$ cat src/rtl/fetch_unit_pkg.sv
// Shared fetch/branch definitions: next-PC select codes,
// branch comparator codes and the fetch FSM state encoding.
package fetch_unit_pkg;

    localparam logic [1:0] PCSRC_PLUS4  = 2'b00;
    localparam logic [1:0] PCSRC_TARGET = 2'b01;
    localparam logic [1:0] PCSRC_JALR   = 2'b10;

    localparam logic [2:0] COMP_EQ  = 3'b000;
    localparam logic [2:0] COMP_NE  = 3'b001;
    localparam logic [2:0] COMP_LT  = 3'b100;
    localparam logic [2:0] COMP_GE  = 3'b101;
    localparam logic [2:0] COMP_LTU = 3'b110;
    localparam logic [2:0] COMP_GEU = 3'b111;

    typedef enum logic [2:0] {
        FS_IDLE,
        FS_REQ,
        FS_WAIT,
        FS_HOLD,
        FS_FAULT
    } fetch_state_t;

endpackage

$ cat src/rtl/fetch_unit_next_pc_sel.sv
// Next-PC mux: PC+4 (also for pcsrc=11), branch/JAL target, or JALR
// target with bit0 cleared. Ports: pc, pcsrc, pc_target, jalr_target
// in; next_pc, misaligned (next_pc[1:0] != 0) out.
module next_pc_sel
    import fetch_unit_pkg::*;
#(
    parameter int N = 32
) (
    input  logic [N-1:0] pc,
    input  logic [1:0]   pcsrc,
    input  logic [N-1:0] pc_target,
    input  logic [N-1:0] jalr_target,
    output logic [N-1:0] next_pc,
    output logic         misaligned
);

    always_comb begin
        next_pc = pc + N'(4);
        unique case (1'b1)
            (pcsrc == PCSRC_TARGET): next_pc = pc_target;
            (pcsrc == PCSRC_JALR):   next_pc = {jalr_target[N-1:1], 1'b0};
            default:                 next_pc = pc + N'(4);
        endcase
        misaligned = |next_pc[1:0];
    end

endmodule

$ cat src/rtl/fetch_unit.sv
// Instruction fetch: one outstanding imem request, holds the fetched
// instruction until decode accepts it, then picks the next PC.
// Ports: clk, rst_n; pcsrc/pc_target/jalr_target (next-PC select,
// sampled only on the decode transfer); imem_req_* request handshake;
// imem_rsp_* response; inst_valid/inst_ready/inst/inst_pc to decode;
// misalign sticky fault flag.
module fetch_unit
    import fetch_unit_pkg::*;
#(
    parameter int         N        = 32,
    parameter logic [N-1:0] RESET_PC = '0
) (
    input  logic         clk,
    input  logic         rst_n,
    input  logic [1:0]   pcsrc,
    input  logic [N-1:0] pc_target,
    input  logic [N-1:0] jalr_target,
    output logic         imem_req_valid,
    input  logic         imem_req_ready,
    output logic [N-1:0] imem_req_addr,
    input  logic         imem_rsp_valid,
    input  logic [31:0]  imem_rsp_data,
    output logic         inst_valid,
    input  logic         inst_ready,
    output logic [31:0]  inst,
    output logic [N-1:0] inst_pc,
    output logic         misalign
);

    fetch_state_t state, state_nx;
    logic [N-1:0] pc;
    logic [N-1:0] next_pc;
    logic         misaligned;
    logic         xfer;
    logic         rsp_take;

    next_pc_sel #(.N(N)) u_next_pc_sel (
        .pc          (pc),
        .pcsrc       (pcsrc),
        .pc_target   (pc_target),
        .jalr_target (jalr_target),
        .next_pc     (next_pc),
        .misaligned  (misaligned)
    );

    assign imem_req_addr = pc;

    always_comb begin
        state_nx       = state;
        imem_req_valid = 1'b0;
        inst_valid     = 1'b0;
        misalign       = 1'b0;
        xfer           = 1'b0;
        rsp_take       = 1'b0;
        unique case (state)
            FS_IDLE: state_nx = FS_REQ;
            FS_REQ: begin
                imem_req_valid = 1'b1;
                if (imem_req_ready) state_nx = FS_WAIT;
            end
            FS_WAIT: begin
                if (imem_rsp_valid) begin
                    rsp_take = 1'b1;
                    state_nx = FS_HOLD;
                end
            end
            FS_HOLD: begin
                inst_valid = 1'b1;
                if (inst_ready) begin
                    xfer     = 1'b1;
                    state_nx = misaligned ? FS_FAULT : FS_REQ;
                end
            end
            FS_FAULT: misalign = 1'b1;
            default:  state_nx = FS_IDLE;
        endcase
    end

    always_ff @(posedge clk or negedge rst_n) begin
        if (!rst_n) state <= FS_IDLE;
        else        state <= state_nx;
    end

    // A misaligned target leaves pc at the faulting instruction's PC.
    always_ff @(posedge clk or negedge rst_n) begin
        if (!rst_n)                    pc <= RESET_PC;
        else if (xfer && !misaligned)  pc <= next_pc;
    end

    always_ff @(posedge clk or negedge rst_n) begin
        if (!rst_n) begin
            inst    <= '0;
            inst_pc <= '0;
        end else if (rsp_take) begin
            inst    <= imem_rsp_data;
            inst_pc <= pc;
        end
    end

endmodule

$ cat config.mk
export PLATFORM = ihp-sg13g2
export DESIGN_NAME = fetch_unit
export DESIGN_NICKNAME = d
export VERILOG_FILES = /design/src/rtl/fetch_unit_pkg.sv /design/src/rtl/fetch_unit_next_pc_sel.sv /design/src/rtl/fetch_unit.sv
export SDC_FILE = /design/constraint.sdc
export NUM_CORES = 1
export LEC_CHECK = 0
export BUFFER_PORTS_ARGS = -buffer_cell sg13g2_buf_2
export CAP_MARGIN = 0
export CORE_AREA = 18 18 170 173
export DETAILED_ROUTE_END_ITERATION = 7
export DIE_AREA = 0 0 188 191
export PLACE_DENSITY = 0.7
export REMOVE_ABC_BUFFERS = 1
export SLEW_MARGIN = 20
export SYNTH_ARGS = -nofsm -noshare
export SYNTH_HDL_FRONTEND = slang
export SYNTH_HIERARCHICAL = 1
export SYNTH_SLANG_ARGS = --single-unit
$ cat constraint.sdc
create_clock -name clk -period 2.76 [get_ports clk]
set_clock_uncertainty 0.1 [all_clocks]
set_input_delay 0.138 -clock clk [delete_from_list [all_inputs] [get_ports clk]]
set_output_delay 0.138 -clock clk [all_outputs]
set_load 0.05 [all_outputs]
==> flow_summary_export.csv, run 1 <==
group,metric,value,unit
power,leakage,760,nW
grt,grt_pass1_vias,4558,
die,io_pins,202,
logic_synthesis,syn_area,9100,µm²
clocking,clock_latency,290,ps
cells_and_area,diodes,0,
logic_synthesis,synth.most_common_cell,"mux2_1",
status,failed_checks,"max-fanout violations",
logic_synthesis,ys_top_cells_by_area,"dfrbpq_1 53%, mux2_1 20%, o21ai_1 3.7%",
detailed_routing,wl_metal2,12.0,mm
clocking,cts_tree,"built",
detailed_routing,metal4_length,542,µm
run,maxCapViolCount,0,
clocking,clockBufferDepth,2,
power,ir_drop,5260,µV
detailed_routing,drc,0,
setup_path,critPathArrivalTime,1920,ps
setup_path,slowest_delay,310,ps
placed_design,hpwl,17.5,mm
detailed_routing,drt_iter0_drc,194,
placed_design,portBuffers,200,
logic_synthesis,synth_top_area_share,0.533,
timing,fin_setup_tns,0,ps
setup_path,path_cells,"nand4_1, or3_2, buf_1, nor4_1, xnor2_1, o21ai_1, mux2_1",
setup_path,required,2830,ps
timing,min_period,1850,ps
power,sw_frac_of_total,0.344,
timing,finalHoldViolCount,0,
grt,grt_max_degree,17,
clocking,cts_setup_buffers,0,
power,power_density,587,nW/µm²
hold_path,hold_path.class,"in -> reg",
clocking,clock-sinks,99,
placed_design,place.gp.congestion,0.562,
power,pwr-share-clk,0.183,
detailed_routing,vias,4241,
clocking,cts.repair.resized,0,
logic_synthesis,synth_common_cells,"100 x mux2_1, 99 x dfrbpq_1, 37 x o21ai_1",
logic_synthesis,ys.flop_type,"dfrbpq_1",
power,p_sw,2.49,mW
detailed_routing,drt-pass1-iter-count,4,
placed_design,pre_cts_ws,731,ps
grt,grt_first_pass_wirelength,33.7,mm
detailed_routing,metal3WireLength,10.1,mm
timing,worst_slew_pin_slew,417,ps
timing,fin_crit_sh,0.669,
logic_synthesis,ys_types,32,
grt,grt_remaining_overflow,0,
logic_synthesis,synth_top_cell_by_area,"dfrbpq_1",
setup_path,worstPathMaxFanout,8,
logic_synthesis,ys_seq_area_frac,0.533,
logic_synthesis,synth-seq-cells,99,
die,rows,40,
clocking,clk_transition_reported_paths,30,ps
die,nWellTaps,0,
timing,drv_fanout,1,
timing,setup_viol,0,
status,status,"complete, but fails checks",
die,die_w,188,µm
grt,gr-usage-all-layers,0.0832,
timing,final-max-slew-violation-count,0,
power,p_seq_frac,0.449,
setup_path,cp_slowest_cell,"nand4_1",
cells_and_area,drive_gt1_frac,0.323,
placed_design,dp.cells,650,
timing,timing.fmax,542,MHz
detailed_routing,avgViaCountPerCell,5.93,
clocking,ctsHtreeMaxLevel,4,
timing,fin_ws,914,ps
detailed_routing,drt_wl_total,22.6,mm
logic_synthesis,yosysWarningCount,4,
clocking,cts_root_buf,"buf_8",
timing,rsz0062_at_grt,"no",
timing,hold_ws,32.7,ps
cells_and_area,layoutNonFillerInstCount,715,
cells_and_area,fin_nets,807,
die,die_y,191,µm
cells_and_area,syn_to_final_growth,35.5,%
die,design.core.area,22900,µm²
setup_path,endpoint_kind,"flop",
logic_synthesis,syn_inst,426,
power,internal_power,4.74,mW
clocking,cts_inserted_buffers,17,
logic_synthesis,syn_avg_cell_area,21.4,µm²
timing,slew_headroom,0.834,
setup_path,start_kind,"flop",
setup_path,crit_type,"reg -> reg",
detailed_routing,wl_per_cell,31.6,µm
die,die_area,35900,µm²
detailed_routing,antenna_left,0,
grt,antenna_found_initial,0,
die,start_util,0.397,
power,pwr-share-comb,0.368,
-- flip-flops by register name (all words and copies together), names as in the netlist --
name,cells
inst,32
inst_pc,32
imem_req_addr,32
state,3
-- power groups by stage --
stage / sequential [mW] / combinational [mW] / clock (mW)
2_1_floorplan: 4.25 / 0.810 / 0
3_3_place_gp: 3.24 / 2.60 / 0
3_5_place_dp: 3.27 / 2.63 / 0
4_1_cts: 3.26 / 2.68 / 1.35
5_1_grt: 3.32 / 2.80 / 1.40
6_report: 3.25 / 2.66 / 1.33
-- area by class of cell --
type                            instances  area (µm²)
Clock buffer                           17         749
Clock inverter                         13        70.8
Timing Repair Buffer                  282        2730
Fill cell                            1229       10600
Multi-Input combinational cell        294        3880
Inverter                               10        54.4
Sequential cell                        99        4850
-- critical path, delay by kind of cell, from the launching register on --
kind	cells	cell delay, ps
simple gates	3	830
xor+xnor	1	140
flops	1	270
mux	1	130
compound gates	1	80
buf+inv	1	180
-- path summary, 6_finish.rpt --
path                             startpoint                end  slack, ps  cells after the start
max                        imem_req_addr[3]  imem_req_addr[24]        910                      7
min                              inst_ready           state[2]         30                      4
max reg2reg                imem_req_addr[3]  imem_req_addr[24]        910                      7
min reg2reg                        state[2]           state[1]        190                      1
max in group asynchronous             rst_n  imem_req_addr[24]       1420                      5
min in group asynchronous             rst_n         inst_pc[8]        350                      2
-- stage by stage --
step	utilization	instance area, µm²	power (mW)
3_3_place_gp	0.477	10900	5.84
2_1_floorplan	-	8780	5.06
5_1_grt	0.538	12300	7.53
6_report	0.538	12300	7.23
4_1_cts	0.538	12300	7.29
3_5_place_dp	0.477	10900	5.90
-- routing by layer --
metal   vias up  GRT usage  part of all wire
Metal1     2169          -                 -
Metal2     1985      0.209              0.53
Metal3       87      0.132              0.45
Metal4        0   0.000628             0.024
Metal5        -          0                 0
-- logic make-up (layout without fill, tap and decap cells) --
group,after synthesis,count (layout),share of synthesized area
and+or+nand+nor,93,93,0.103
muxes,102,102,0.204
DFF,99,99,0.533
xor gates and xnor gates,27,27,0.0431
AOI/OAI and AO/OA,72,72,0.0763
buffers and inverters,33,322,0.0409
-- what timing repair did --
action	in CTS	in global routing
setup endpoints to repair	0	0
hold buffers	35	0
hold endpoints to repair	37	0
-- layout by cell type, fill, tap and decap left out, types with 3 or more instances in the layout --
master	synthesis	routed
inv_1	10	23
a21o_1	5	5
nand4_1	9	9
nor4_2	4	4
nor3_2	3	3
nor2_1	9	9
dfrbpq_1	99	99
nor3_1	7	7
nand3_1	8	8
o21ai_1	37	37
nand2_1	9	9
xnor2_1	21	21
dlygate4sd3_1	0	35
buf_1	9	45
a21oi_1	19	19
buf_16	0	16
or2_1	4	4
xor2_1	6	6
nor4_1	4	4
buf_2	1	202
a22oi_1	10	10
mux2_1	100	100
nand2b_1	22	22
nor2b_1	6	6
No activity file was read; power rests on OpenSTA's default activity.
==> run 2, diff against run 1 <==
Settings changed: PLACE_DENSITY 0.7 to 0.73.
Clock period 2.76 ns to 1.6 ns, I/O delays scaled along.
==> run 2 against run 1 <==
Compared with the run above:
- the flow still finishes with violations (max-fanout violations)
- routed wire length grew 3.6%
- sequential share of layout area shrank 2.1 points
- global-route usage is 0.20 points higher
- register-to-register slack worse by 820 ps
- final area is 5.5% higher
- clock power increased by 72%
- combinational power up 83%
- flip-flop and latch count unchanged
- critical path depth unchanged
- sequential power grew 68%
==> flow_summary_export.csv, run 2 (synthesis results as in run 1) <==
group,metric,value,unit
detailed_routing,drc,0,
power,pwr-share-comb,0.386,
clocking,clock-sinks,99,
placed_design,hpwl,18.2,mm
grt,grt_max_degree,17,
clocking,ctsHtreeMaxLevel,4,
setup_path,startpoint,"imem_req_addr[11]",
grt,grt_pass1_vias,4753,
die,die_w,188,µm
status,status,"complete, but fails checks",
die,die_area,35900,µm²
timing,setup_viol,0,
die,die_y,191,µm
setup_path,worstPathMaxFanout,7,
die,start_util,0.397,
power,leakage,729,nW
detailed_routing,drt_wl_total,23.4,mm
power,ir_drop,15400,µV
cells_and_area,mostFrequentLayoutCells,"210 x buf_2, 100 x mux2_1, 98 x dfrbpq_1",
clocking,clock_latency,290,ps
timing,drv_fanout,1,
power,design_power_total,12.6,mW
detailed_routing,vias,4423,
grt,grt_remaining_overflow,0,
cells_and_area,syn_to_final_growth,43.1,%
grt,gr-usage-all-layers,0.0851,
placed_design,portBuffers,200,
timing,fin_ws,95.5,ps
clocking,cts_tree,"built",
clocking,clockBufferDepth,2,
clocking,cts_inserted_buffers,17,
cells_and_area,drive_gt1_frac,0.320,
grt,antenna_found_initial,0,
cells_and_area,diodes,0,
power,p_seq_frac,0.433,
clocking,clk_transition_reported_paths,30,ps
setup_path,critPathArrivalTime,1580,ps
grt,grt_first_pass_wirelength,34.7,mm
setup_path,start_kind,"flop",
run,maxCapViolCount,0,
cells_and_area,fill_cells,1184,
hold_path,hold_path.class,"in -> reg",
timing,min_period,1500,ps
power,sw_frac_of_total,0.345,
timing,finalHoldViolCount,0,
detailed_routing,avgViaCountPerCell,5.72,
cells_and_area,utilization,0.568,
cells_and_area,fin_nets,865,
power,pwr-share-clk,0.181,
timing,rsz0062_at_grt,"no",
setup_path,endpoint_kind,"flop",
detailed_routing,wl_per_cell,30.3,µm
die,rows,40,
setup_path,required,1670,ps
setup_path,rr_startpoint,"imem_req_addr[11]",
detailed_routing,drt-pass1-iter-count,5,
die,design.core.area,22900,µm²
power,power_density,971,nW/µm²
die,io_pins,202,
timing,final-max-slew-violation-count,0,
hold_path,hold_start,"jalr_target[11]",
placed_design,place.gp.congestion,0.563,
detailed_routing,drt_iter0_drc,219,
timing,worst_slew_pin_slew,286,ps
setup_path,crit_type,"reg -> reg",
timing,slew_headroom,0.886,
cells_and_area,layout_commonest_cell,"buf_2",
power,p_sw,4.36,mW
timing,timing.fmax,665,MHz
timing,hold_ws,4.77,ps
power,internal_power,8.27,mW
placed_design,pre_cts_ws,-0.391,ps
clocking,cts_root_buf,"buf_8",
timing,fin_crit_sh,0.940,
status,failed_checks,"max-fanout violations",
die,nWellTaps,0,
detailed_routing,antenna_left,0,
-- run 2: changes by cell type in the layout (fill, tap and decap cells not counted), sizes merged --
cell / delta
buf: +39
dlygate4sd3: +19
-- run 2: final cells by class --
type / instances / area (µm²) / area share
inverters: 10 / 54.4 / 0.00418
clock buffers: 17 / 749 / 0.0576
repair buffers: 340 / 3410 / 0.262
multi-input cells: 294 / 3880 / 0.298
clock inverters: 13 / 70.8 / 0.00544
flip-flops and latches: 99 / 4850 / 0.373
-- run 2: critical path, cell delays in order, from the launching register on --
cell	delay, ps
dfrbpq_1	180
nand4_1	200
or3_2	290
buf_8	120
nor4_1	170
xnor2_1	130
o21ai_1	80
mux2_1	120
-- run 2: routing by layer --
layer   wire (µm)  GRT usage  vias to the layer above
Metal3      10500      0.134                       77
Metal5          0          0                        -
Metal4        480          0                        0
Metal2      12500      0.217                     2058
Metal1          -          -                     2288
-- run 2: power by group through the flow --
stage	Clock, mW	Combinational (mW)	Sequential (mW)
6_report	2.29	4.88	5.47
5_1_grt	2.42	5.15	5.57
4_1_cts	2.33	4.92	5.47
3_5_place_dp	0	4.80	5.49
3_3_place_gp	0	4.71	5.44
2_1_floorplan	0	1.40	7.33
-- run 2: final timing paths --
path                       slack, ps           endpoint  depth (start not counted)
max reg2reg                      100  imem_req_addr[24]                          7
max                              100  imem_req_addr[24]                          7
max in group asynchronous        570         inst_pc[4]                          4
min in group asynchronous        280           inst[24]                          2
min                                5  imem_req_addr[11]                          4
min reg2reg                      190           state[0]                          1
-- run 2: per-stage QoR --
step / area, µm² / instances / TNS, ps
2_1_floorplan: 8780 / 403 / -65180
3_3_place_gp: 11200 / 682 / 0
3_5_place_dp: 11200 / 682 / -0.391
4_1_cts: 12900 / 766 / 0
5_1_grt: 13000 / 773 / 0
6_report: 13000 / 773 / 0
-- run 2: timing repair --
item / in CTS / in global routing
setup buffers: 0 / 7
endpoints found under the setup margin: 1 / 30
pin swaps: 1 / 5
resized for setup: 0 / 3
hold buffers: 54 / 1
endpoints found under the hold margin: 50 / 1
==> run 3, diff against run 2 <==
Settings changed: PLACE_DENSITY 0.73 to 0.69.
==> run 3 against run 2 <==
Compared with the run above:
- die area is the same
- flip-flop and latch count is the same
- largest power group unchanged
- final area increased by 0.35%
- global-route usage is essentially flat
- final cell count up 0.13%
- sequential share of layout area is 0.12 points lower
- worst setup slack lost 9.1 ps
- the run still ends with max-fanout violations unresolved
- critical path type unchanged
- critical path depth increased by 1
- via count rose by 0.93%
- sequential power barely moved
- hold slack better by 15 ps
- fmax shrank 0.60%
==> flow_summary_export.csv, run 3 (synthesis results as in run 1) <==
group,metric,value,unit
placed_design,place.gp.congestion,0.560,
placed_design,hpwl,18.1,mm
setup_path,worstReg2RegEnd,"state[0]",
setup_path,endpoint_kind,"flop",
die,nWellTaps,0,
clocking,clk_transition_reported_paths,30,ps
detailed_routing,vias,4464,
timing,timing.fmax,661,MHz
setup_path,cp_slowest_cell,"dlygate4sd3_1",
cells_and_area,mostFrequentLayoutCells,"220 x buf_2, 100 x mux2_1, 97 x dfrbpq_1",
power,design_power_total,12.6,mW
clocking,clock_latency,300,ps
placed_design,portBuffers,200,
setup_path,startpoint,"imem_req_addr[0]",
clocking,clockBufferDepth,2,
detailed_routing,wl_per_cell,29.8,µm
timing,fin_setup_tns,0,ps
timing,rsz0062_at_grt,"no",
die,die_y,191,µm
grt,antenna_found_initial,0,
cells_and_area,drive_gt1_frac,0.332,
cells_and_area,layout_commonest_cell,"buf_2",
setup_path,start_kind,"flop",
grt,gr-usage-all-layers,0.0856,
setup_path,cpMostUsedCell,"o21ai_1",
setup_path,crit_type,"reg -> reg",
timing,slew_headroom,0.898,
status,failed_checks,"max-fanout violations",
setup_path,cp_num_buf_inv,1,
setup_path,critPathTopFamily,"buffers and inverters",
cells_and_area,fin_nets,866,
timing,fin_crit_sh,0.946,
grt,grt_pass1_vias,4613,
timing,final-max-slew-violation-count,0,
setup_path,reg2reg_depth,8,
hold_path,hold_path.class,"in -> async",
setup_path,required,1680,ps
setup_path,critPathArrivalTime,1590,ps
detailed_routing,drc,0,
detailed_routing,antenna_left,0,
status,status,"complete, but fails checks",
timing,drv_fanout,1,
clocking,clock-sinks,99,
die,io_pins,202,
setup_path,rr_startpoint,"imem_req_addr[0]",
clocking,cts_root_buf,"buf_8",
timing,finalHoldViolCount,0,
detailed_routing,avgViaCountPerCell,5.77,
timing,worst_slew_pin_slew,256,ps
power,ir_drop,8190,µV
power,power_density,968,nW/µm²
die,die_w,188,µm
detailed_routing,drt_iter0_drc,215,
timing,min_period,1510,ps
grt,grt_max_degree,17,
die,die_area,35900,µm²
cells_and_area,diodes,0,
cells_and_area,syn_to_final_growth,43.5,%
placed_design,pre_cts_ws,92.1,ps
setup_path,worstPathMaxFanout,5,
detailed_routing,drt_wl_total,23.1,mm
die,rows,40,
die,start_util,0.397,
setup_path,crit_cells,8,
clocking,cts_inserted_buffers,17,
setup_path,path_cells,"nor2b_2, a21oi_1, o21ai_1, or2_1, nand3_1, o21ai_1, a221oi_1, dlygate4sd3_1",
grt,grt_remaining_overflow,0,
setup_path,rrSetupSlack,90,ps
timing,fin_ws,86.3,ps
grt,grt_first_pass_wirelength,34.4,mm
setup_path,slowest_delay,400,ps
clocking,ctsHtreeMaxLevel,4,
power,leakage,728,nW
die,design.core.area,22900,µm²
clocking,cts_tree,"built",
run,maxCapViolCount,0,
timing,setup_viol,0,
detailed_routing,drt-pass1-iter-count,4,
setup_path,crit_path_end,"state[0]",
run 3: timing repair:
item | 4_1_cts | 5_1_grt
setup buffers | 0 | 3
endpoints found under the setup margin | 0 | 3
endpoints found under the hold margin | 50 | 0
resized for setup | 0 | 5
hold buffers | 57 | 0
run 3: worst min-delay path by stage:
stage | endpoint | cells past startpoint | slack, ps
2_1_floorplan | state[0] | 1 | 60
5_1_grt | imem_req_addr[23] | 4 | 10
3_5_place_dp | state[0] | 2 | 150
3_3_place_gp | state[0] | 2 | 150
4_1_cts | imem_req_addr[22] | 4 | 0.4
6_report | imem_req_addr[26] | 2 | 20
run 3: stage by stage:
step / instance area, µm² / std cells / util / hold WS (ps)
floorplan: 8780 / 403 / - / 62.2
global placement: 11300 / 684 / 0.492 / 148
detailed placement: 11300 / 684 / 0.492 / 154
CTS: 13000 / 771 / 0.568 / 0.379
global route: 13100 / 774 / 0.570 / 10.5
finish: 13100 / 774 / 0.570 / 19.7
run 3: worst reg2reg max path: stages, from the launching register on:
cell and delay (ps):
dfrbpq_2 210, nor2b_2 120, a21oi_1 50, o21ai_1 130, or2_1 120, nand3_1 110, o21ai_1 70, a221oi_1 80
dlygate4sd3_1 400
run 3: area by class of cell:
| cell class | instances | area (µm²) |
|---|---|---|
| Clock buffer | 17 | 749 |
| Clock inverter | 13 | 70.8 |
| Fill cell | 1181 | 9870 |
| Inverter | 10 | 54.4 |
| Multi-Input combinational cell | 294 | 3890 |
| Sequential cell | 99 | 4850 |
| Timing Repair Buffer | 341 | 3450 |
run 3: routing by layer:
metal   wire length, µm  up-vias  global-route usage
Metal5                7        -                   0
Metal2            12400     2061               0.221
Metal1                -     2296                   -
Metal3             9920      105               0.132
Metal4              762        2            0.000754
run 3: where the power goes:
| part | switching (mW) | internal, mW |
|---|---|---|
| combinational | 3.07 | 1.84 |
| clock | 0.758 | 1.52 |
| sequential | 0.496 | 4.96 |
